==> src/rtl/seq_alu_acc_pkg.sv <==
// Shared definitions for the sequential ALU/accumulator: function codes and FSM states.
package seq_alu_acc_pkg;

  localparam logic [2:0] FN_ADD  = 3'd0;
  localparam logic [2:0] FN_SUB  = 3'd1;
  localparam logic [2:0] FN_MUL  = 3'd2;
  localparam logic [2:0] FN_SEXT = 3'd3;
  localparam logic [2:0] FN_OR   = 3'd4;
  localparam logic [2:0] FN_AND  = 3'd5;
  localparam logic [2:0] FN_CAT  = 3'd6;
  localparam logic [2:0] FN_HOLD = 3'd7;

  typedef enum logic {
    ST_IDLE = 1'b0,
    ST_MUL  = 1'b1
  } state_t;

endpackage

==> src/rtl/seq_alu_acc_if.sv <==
// Operand/handshake/result bundle between the switch/key inputs and the accumulator.
interface seq_alu_acc_if #(
  parameter int unsigned WIDTH = 4
);
  logic [WIDTH-1:0]   Data;
  logic [2:0]         Function;
  logic               Go;
  logic               Busy;
  logic               Done;
  logic [2*WIDTH-1:0] ALUout;

  modport master (
    output Data, Function, Go,
    input  Busy, Done, ALUout
  );

  modport slave (
    input  Data, Function, Go,
    output Busy, Done, ALUout
  );
endinterface

==> src/rtl/seq_alu_acc_shift_add_mult.sv <==
// Unsigned WIDTH x WIDTH shift-add multiplier, one iteration per clock.
module shift_add_mult #(
  parameter int unsigned WIDTH = 4
) (
  input  logic               Clock,
  input  logic               Reset_b,
  input  logic               start,
  input  logic [WIDTH-1:0]   a,
  input  logic [WIDTH-1:0]   b,
  output logic               busy,
  output logic               last,
  output logic [2*WIDTH-1:0] product
);

  localparam int unsigned CW = $clog2(WIDTH);

  logic [2*WIDTH-1:0] mcand;
  logic [2*WIDTH-1:0] acc;
  logic [2*WIDTH-1:0] addend;
  logic [WIDTH-1:0]   mplier;
  logic [CW-1:0]      cnt;

  // product is the value the accumulator takes at the end of the current
  // iteration, so the final iteration's result is usable on the same edge.
  assign addend  = mplier[0] ? mcand : '0;
  assign product = acc + addend;
  assign last    = busy && (cnt == CW'(WIDTH - 1));

  always_ff @(posedge Clock or negedge Reset_b) begin
    if (!Reset_b) begin
      acc    <= '0;
      mcand  <= '0;
      mplier <= '0;
      cnt    <= '0;
      busy   <= 1'b0;
    end else if (start) begin
      acc    <= '0;
      mcand  <= {{WIDTH{1'b0}}, a};
      mplier <= b;
      cnt    <= '0;
      busy   <= 1'b1;
    end else if (busy) begin
      acc    <= product;
      mcand  <= mcand << 1;
      mplier <= mplier >> 1;
      cnt    <= cnt + CW'(1);
      if (last) begin
        busy <= 1'b0;
      end
    end
  end

endmodule

==> src/rtl/seq_alu_acc.sv <==
// Accumulating ALU: single-cycle ops write ALUout on accept, MUL runs WIDTH cycles.
module seq_alu_acc
  import seq_alu_acc_pkg::*;
#(
  parameter int unsigned WIDTH = 4
) (
  input  logic         Clock,
  input  logic         Reset_b,
  seq_alu_acc_if.slave bus
);

  localparam int unsigned W2 = 2 * WIDTH;

  state_t          state, state_nxt;
  logic [W2-1:0]   alu_q, alu_nxt, sc_res;
  logic            done_q, done_nxt;
  logic            mul_start, mul_busy, mul_last;
  logic [W2-1:0]   mul_product;
  logic [WIDTH-1:0] op_a, op_b;

  assign op_a = bus.Data;
  assign op_b = alu_q[WIDTH-1:0];

  always_comb begin
    sc_res = alu_q;
    case (bus.Function)
      FN_ADD:  sc_res = {{WIDTH{1'b0}}, op_a} + {{WIDTH{1'b0}}, op_b};
      FN_SUB:  sc_res = {{WIDTH{1'b0}}, op_a} - {{WIDTH{1'b0}}, op_b};
      FN_SEXT: sc_res = {{WIDTH{op_b[WIDTH-1]}}, op_b};
      FN_OR:   sc_res = {{(W2-1){1'b0}}, |{op_a, op_b}};
      FN_AND:  sc_res = {{(W2-1){1'b0}}, &{op_a, op_b}};
      FN_CAT:  sc_res = {op_a, op_b};
      default: sc_res = alu_q;
    endcase
  end

  shift_add_mult #(
    .WIDTH(WIDTH)
  ) u_mult (
    .Clock   (Clock),
    .Reset_b (Reset_b),
    .start   (mul_start),
    .a       (op_a),
    .b       (op_b),
    .busy    (mul_busy),
    .last    (mul_last),
    .product (mul_product)
  );

  always_comb begin
    state_nxt = state;
    alu_nxt   = alu_q;
    done_nxt  = 1'b0;
    mul_start = 1'b0;
    case (state)
      ST_IDLE: begin
        if (bus.Go) begin
          if (bus.Function == FN_MUL) begin
            mul_start = 1'b1;
            state_nxt = ST_MUL;
          end else begin
            alu_nxt  = sc_res;
            done_nxt = 1'b1;
          end
        end
      end
      ST_MUL: begin
        if (mul_last) begin
          alu_nxt   = mul_product;
          done_nxt  = 1'b1;
          state_nxt = ST_IDLE;
        end else if (!mul_busy) begin
          // multiplier lost its job without finishing; recover without a result
          state_nxt = ST_IDLE;
        end
      end
      default: state_nxt = ST_IDLE;
    endcase
  end

  always_ff @(posedge Clock or negedge Reset_b) begin
    if (!Reset_b) begin
      state  <= ST_IDLE;
      alu_q  <= '0;
      done_q <= 1'b0;
    end else begin
      state  <= state_nxt;
      alu_q  <= alu_nxt;
      done_q <= done_nxt;
    end
  end

  assign bus.ALUout = alu_q;
  assign bus.Done   = done_q;
  assign bus.Busy   = (state == ST_MUL);

endmodule

==> src/flat_wrapper.sv <==
// flat-port wrapper written by rule: the top's interface ports become plain ports
module seq_alu_acc_flat import seq_alu_acc_pkg::*;
#(
  parameter int unsigned WIDTH = 4
)
  (Clock, Reset_b, bus_Data, bus_Function, bus_Go, bus_Busy, bus_Done, bus_ALUout);
  seq_alu_acc_if #(.WIDTH(WIDTH)) bus_i ();
  input  logic Clock;
  input  logic Reset_b;
  input wire logic [$bits(bus_i.Data)-1:0] bus_Data;
  input wire logic [$bits(bus_i.Function)-1:0] bus_Function;
  input wire logic [$bits(bus_i.Go)-1:0] bus_Go;
  output wire logic [$bits(bus_i.Busy)-1:0] bus_Busy;
  output wire logic [$bits(bus_i.Done)-1:0] bus_Done;
  output wire logic [$bits(bus_i.ALUout)-1:0] bus_ALUout;
  assign bus_i.Data = bus_Data;
  assign bus_i.Function = bus_Function;
  assign bus_i.Go = bus_Go;
  assign bus_Busy = bus_i.Busy;
  assign bus_Done = bus_i.Done;
  assign bus_ALUout = bus_i.ALUout;
  seq_alu_acc #(.WIDTH(WIDTH)) u_core (.Clock(Clock), .Reset_b(Reset_b), .bus(bus_i));
endmodule
==> config.mk <==
export PLATFORM = ihp-sg13g2
export DESIGN_NAME = seq_alu_acc_flat
export DESIGN_NICKNAME = d
export VERILOG_FILES = /design/src/rtl/seq_alu_acc_pkg.sv /design/src/rtl/seq_alu_acc_if.sv /design/src/rtl/seq_alu_acc_shift_add_mult.sv /design/src/rtl/seq_alu_acc.sv /design/src/flat_wrapper.sv
export SDC_FILE = /design/constraint.sdc
export NUM_CORES = 1
export LEC_CHECK = 0
export ABC_AREA = 1
export BUFFER_PORTS_ARGS = -buffer_cell sg13g2_buf_2
export CORE_MARGIN = 24
export CORE_UTILIZATION = 65
export CTS_BUF_LIST = sg13g2_buf_8
export DETAILED_ROUTE_END_ITERATION = 10
export PLACE_DENSITY = 0.88
export SYNTH_ARGS = -nofsm -noshare
export SYNTH_HDL_FRONTEND = slang
export SYNTH_SLANG_ARGS = --single-unit
==> constraint.sdc <==
create_clock -name Clock -period 2.29 [get_ports Clock]
set_input_delay 0.5725 -clock Clock [delete_from_list [all_inputs] [get_ports Clock]]
set_output_delay 0.5725 -clock Clock [all_outputs]
set_load 0.05 [all_outputs]
==> results.cfg, run 1 <==
[outcome]
status = finished, final reports clean

[clock_network]
cts-buffers-inserted = 9
clkLatencyLatePin_ns = 0.17
h_tree_depth = 3
tritoncts = done
cts.root.buffer_cell = buf_8
cts_num_sinks = 33
ctsResizeCount = 0
cts_hold_buf = 0
postCtsSetupRepairBufs = 0
clk_transition_reported_paths_ns = 0.02
cts-root-to-sink-buffers = 2

[power_and_ir_drop]
power_frac_clock_pct = 21.2
cell_internal_power_dissipation_uw = 1520
netSwitchingFraction_pct = 29.7
leakage_uw = 0.101
pwr-share-seq_pct = 53.3
power-per-cell-area_nw_per_um2 = 536
combPwrFrac_pct = 25.5
maximum_vdd_drop_uv = 7610
netSwitchingPower_uw = 643

[global_routing]
vias_in_the_first_global_route = 1835
grt_overflow = 0
global_route.usage.total_pct = 6.60
grt_max_degree = 9
global_route_wire_length_before_repair_um = 10700
antenna_violations_before_repair = 0

[routing]
metal3_length_um = 2650
drt_drc_violations_left = 0
wl_metal2_um = 3390
detail-route-antenna-nets = 0
metal4WireLength_um = 331
num_vias = 1837
post_drt_wl_per_cell_um = 20.8
number_of_search_and_repair_iterations_in_the_first_detailed_routing_pass = 4
totalWireLength_um = 6410
detail_route.iter0.violations = 161
post_drt_via_cell_ratio = 5.96

[final_layout]
multi_input_area_um2 = 1760
fillCellCount = 254
layout-drive-gt1-share_pct = 14.0
nNetsFinal = 313
antenna-diode-count = 0
area_growth_pct = 12.6
total_area_of_sequential_cells_um2 = 1620

[placed_design]
dp_hpwl_um = 5040
placement.io_buffers = 19
gp_congestion = 0.500

[logic_synthesis]
synth_flop_cell = dfrbpq_1
synth.yosys.warnings = 1
postSynthRegisterBits = 33
postSynthCellCount = 267
post-synth-top-count-cell = nand2_1
synth.lib_cells_used.distinct = 22
synth.avg_cell_area_um2 = 13.4
yosys_top_cell_area_share_pct = 45.0
synth.yosys.seq_area_share_pct = 45.0
synth_commonest_cells = nand2_1, dfrbpq_1, o21ai_1
synthesis.area_um2 = 3590
yosys-top-cells-area = dfrbpq_1, nand2_1, o21ai_1
synth_top_area_cell = dfrbpq_1
synth_fp_nets = 277

[die]
ioPinCount = 20
initial_utilization_pct = 67.6
die-height_um = 122
coreArea_um2 = 5310
die_w_um = 122
die_area_um2 = 15000
fp-row-count = 19
tap-cell-count = 0

[sta]
finalMaxSlewViolations = 0
timing.final.hold_violations = 0
setup_total_negative_slack_ns = 0
post-route-period-util_pct = 73.7
final-setup-viol-count = 0
relSlewSlack_pct = 90.9
finalHoldWorstSlack_ns = 0.292
grt_setup_unrepaired = false
fin_skew_ns = 0.00307
worst_slew_pin_slew_ns = 0.227
number_of_max_fanout_violations_in_the_final_report = 0
max_freq_mhz = 592
clock_period_minus_final_worst_setup_slack_ns = 1.69

[run]
max_cap_viol_count = 0

[setup_path]
cp.required_ns = 2.34
worstPathArrival_ns = 1.74
path_max_fanout = 5
worst_setup_path_end_kind = register
start_kind = primary input
criticalPathCategory = primary input to register

[hold_path]
hold_class = register to register
[power by group through the flow]
| stage | sequential [µW] | combinational [µW] | clock (µW) |
|---|---|---|---|
| after floorplan | 1200 | 338 | 0 |
| after global placement | 1150 | 532 | 0 |
| after detailed placement | 1160 | 545 | 0 |
| after CTS | 1150 | 554 | 463 |
| after global routing | 1170 | 622 | 486 |
| final | 1150 | 554 | 459 |
[cells by family after synthesis]
family                    after synthesis  synth area share, %
AOI/OAI and AO/OA                      55                 14.4
DFF                                    33                 45.0
xor gates and xnor gates                9                 3.64
buffers and inverters                  35                 6.01
and+or+nand+nor                       135                 30.9
[registers in the layout (all words and copies together), names as in the netlist]
signal and cells:
u_core.u_mult.cnt 2, u_core.bus.ALUout 8, u_core.u_mult.mcand 8, u_core.u_mult.busy 1
u_core.u_mult.acc 8, u_core.bus.Busy 1, u_core.bus.Done 1, u_core.u_mult.mplier 4
[per-stage QoR]
step	cells	cell area (µm²)	util [%]	setup slack, ns	power [µW]
4_1_cts	308	4040	76.1	0.634	2170
6_report	308	4040	76.1	0.601	2170
3_3_place_gp	292	3790	71.4	0.470	1680
2_1_floorplan	267	3590	-	0.730	1540
5_1_grt	308	4040	76.1	0.466	2280
3_5_place_dp	292	3790	71.4	0.458	1700
[placed cells by master, fill, tap and decap left out, types with 10 or more instances in the layout]
master    netlist  final
nand3_1        25     25
inv_1          29     36
buf_1           2     10
nand2_1        64     64
o21ai_1        30     30
a21oi_1        20     20
dfrbpq_1       33     33
buf_2           0     19
nor2_1         16     16
nand2_2        10     10
[final cells by class]
class | count | area share, %
clock buffer | 9 | 5.25
multi-input combinational | 199 | 43.5
clock inverter | 7 | 0.943
inverter | 31 | 4.26
timing repair buffer | 29 | 6.06
sequential | 33 | 40.0
[final timing paths]
check                                                    start                             endpoint  slack, ns  cells past startpoint
setup / recovery                                   bus_Data[1]     u_core.bus.ALUout[7]$_DFFE_PN0P_       0.60                     14
hold / removal              u_core.u_mult.mcand[7]$_DFFE_PN0P_   u_core.u_mult.mcand[7]$_DFFE_PN0P_       0.29                      2
setup reg to reg           u_core.u_mult.mplier[0]$_DFFE_PN0P_     u_core.u_mult.acc[7]$_DFFE_PN0P_       0.75                     14
hold reg to reg             u_core.u_mult.mcand[7]$_DFFE_PN0P_   u_core.u_mult.mcand[7]$_DFFE_PN0P_       0.29                      2
max in group asynchronous                              Reset_b  u_core.u_mult.mplier[3]$_DFFE_PN0P_       1.11                      3
min in group asynchronous                              Reset_b   u_core.u_mult.mcand[4]$_DFFE_PN0P_       0.62                      1
[critical path, stage by stage]
cell and delay, ns:
buf_2 0.10, nor2_1 0.10, nor2_1 0.09, a21oi_2 0.08, a21oi_1 0.06, nand2_1 0.05
nand2_1 0.07, o21ai_1 0.13, nand2b_1 0.10, nand3_1 0.14, a21oi_1 0.12, nor2_1 0.05
nand2_1 0.04, nand2_1 0.04
[routing by layer]
| layer | vias to the layer above | share of wire (%) | GRT usage (%) |
|---|---|---|---|
| Metal3 | 52 | 41 | 9.88 |
| Metal1 | 975 | - | - |
| Metal5 | - | 0.53 | 0 |
| Metal2 | 808 | 53 | 17.5 |
| Metal4 | 2 | 5.2 | 0 |
(Power assumes the default switching activity.)
==> inputs of run 2 (changes only) <==
- CORE_UTILIZATION: 65 -> 61
- PLACE_DENSITY: 0.88 -> 0.84
- clock period: 2.29 -> 1.68 ns (I/O delays scaled with it)
==> run 2 against run 1 <==
Die area up 4.0%; first-iteration DRC count down 11%; cell count up 2.3%; routed wire length up 4.8%; via count up 2.6%; global-route usage down 0.24 points; total power up 38%; worst hold slack better by 0.0050 ns; clock skew down 0.00076 ns; count of clock-buffer cells in the layout unchanged; setup slack worse by 0.45 ns; cell area up 1.7%; critical path type is now register to register; largest power group unchanged.
==> results.cfg, run 2 (synthesis results as in run 1) <==
[outcome]
status = finished, final reports clean

[die]
initial_utilization_pct = 65.5
tap-cell-count = 0
die-height_um = 125
ioPinCount = 20
die_area_um2 = 15600
die_w_um = 125
coreArea_um2 = 5480
fp-row-count = 19

[run]
max_cap_viol_count = 0

[power_and_ir_drop]
power-per-cell-area_nw_per_um2 = 730
leakage_uw = 0.107
maximum_vdd_drop_uv = 10100

[setup_path]
worst_setup_path_end_kind = register
worstPathArrival_ns = 1.58
cp.required_ns = 1.73
path_max_fanout = 6
criticalPathCategory = register to register
start_kind = register

[sta]
grt_setup_unrepaired = false
number_of_max_fanout_violations_in_the_final_report = 0
worst_slew_pin_slew_ns = 0.221
finalMaxSlewViolations = 0
fin_skew_ns = 0.00231
setup_total_negative_slack_ns = 0
post-route-period-util_pct = 91.0
final-setup-viol-count = 0
relSlewSlack_pct = 91.2
clock_period_minus_final_worst_setup_slack_ns = 1.53
max_freq_mhz = 654
timing.final.hold_violations = 0

[routing]
num_vias = 1884
post_drt_via_cell_ratio = 5.98
detail_route.iter0.violations = 144
totalWireLength_um = 6720
number_of_search_and_repair_iterations_in_the_first_detailed_routing_pass = 4
detail-route-antenna-nets = 0
drt_drc_violations_left = 0
post_drt_wl_per_cell_um = 21.3

[hold_path]
hold_class = register to register

[clock_network]
cts-root-to-sink-buffers = 2
cts-buffers-inserted = 9
cts_hold_buf = 0
ctsResizeCount = 0
h_tree_depth = 3
cts.root.buffer_cell = buf_8
tritoncts = done
clk_transition_reported_paths_ns = 0.03
postCtsSetupRepairBufs = 0
clkLatencyLatePin_ns = 0.17
cts_num_sinks = 33

[placed_design]
dp_hpwl_um = 5140
gp_congestion = 0.509
placed_area_um2 = 3860
placement.io_buffers = 19

[global_routing]
global_route_wire_length_before_repair_um = 11400
grt_overflow = 0
global_route.usage.total_pct = 6.36
antenna_violations_before_repair = 0
vias_in_the_first_global_route = 1821
grt_max_degree = 9

[final_layout]
area_growth_pct = 14.5
total_area_of_sequential_cells_um2 = 1620
final_cell_mix = nand2_1, inv_1, dfrbpq_1, o21ai_1, nand3_1
multi_input_area_um2 = 1760
finalInstanceArea_um2 = 4110
nNetsFinal = 320
fillCellCount = 268
most_frequent_standard_cell_in_the_layout_excluding_fill_and_tap_cells = nand2_1
antenna-diode-count = 0
layout-drive-gt1-share_pct = 14.0
[run 2: cell types whose count changed in the layout (fill, tap and decap cells not counted), sizes merged]
cell and change:
buf +7
[run 2: final timing paths]
kind                                                           from                            endpoint  slack (ns)  cells past startpoint
worst max-delay path            u_core.u_mult.mplier[0]$_DFFE_PN0P_    u_core.bus.ALUout[6]$_DFFE_PN0P_        0.15                     14
worst min-delay path               u_core.bus.ALUout[6]$_DFFE_PN0P_    u_core.bus.ALUout[6]$_DFFE_PN0P_        0.30                      2
worst max register to register  u_core.u_mult.mplier[0]$_DFFE_PN0P_    u_core.bus.ALUout[6]$_DFFE_PN0P_        0.15                     14
worst min register to register     u_core.bus.ALUout[6]$_DFFE_PN0P_    u_core.bus.ALUout[6]$_DFFE_PN0P_        0.30                      2
max in group asynchronous                                   Reset_b    u_core.bus.ALUout[3]$_DFFE_PN0P_        0.91                      2
min in group asynchronous                                   Reset_b  u_core.u_mult.mcand[4]$_DFFE_PN0P_        0.48                      1
[run 2: stage by stage]
step	worst slack (ns)	hold WS [ns]	utilization, %	power [µW]	cells
after floorplan	0.272	0.268	-	2100	267
after global placement	0.0688	0.281	70.4	2320	299
after detailed placement	0.00699	0.289	70.4	2350	299
after CTS	0.161	0.296	75.0	3000	315
after global routing	0.0243	0.315	75.0	3150	315
final	0.152	0.297	75.0	3000	315
[run 2: cell type report]
cell class / instances / area share (%)
clock buffer: 9 / 5.17
clock inverter: 7 / 0.927
inverter: 31 / 4.19
multi-input combinational: 199 / 42.8
sequential: 33 / 39.3
timing repair buffer: 36 / 7.59
[run 2: layer usage]
| layer | global-route usage (%) | routed length [µm] | vias to the layer above |
|---|---|---|---|
| Metal1 | - | - | 989 |
| Metal2 | 17.1 | 3670 | 848 |
| Metal3 | 9.30 | 2830 | 47 |
| Metal4 | 0 | 223 | 0 |
| Metal5 | 0 | 0 | - |
[run 2: power by group]
group	switching (µW)	internal (µW)
registers	148	1430
clock network	227	405
logic	524	269
[run 2: critical path, cell delays in order (launching register included)]
cell      delay [ns]
dfrbpq_1        0.23
nand3_1         0.19
o21ai_1         0.20
nand2_1         0.10
nand2_2         0.05
nand2_2         0.05
nand2_2         0.04
nand2_2         0.05
nand2_2         0.05
nand2_2         0.05
nand2_2         0.06
xnor2_1         0.14
a21oi_1         0.10
nand2_1         0.06
nand2_1         0.05
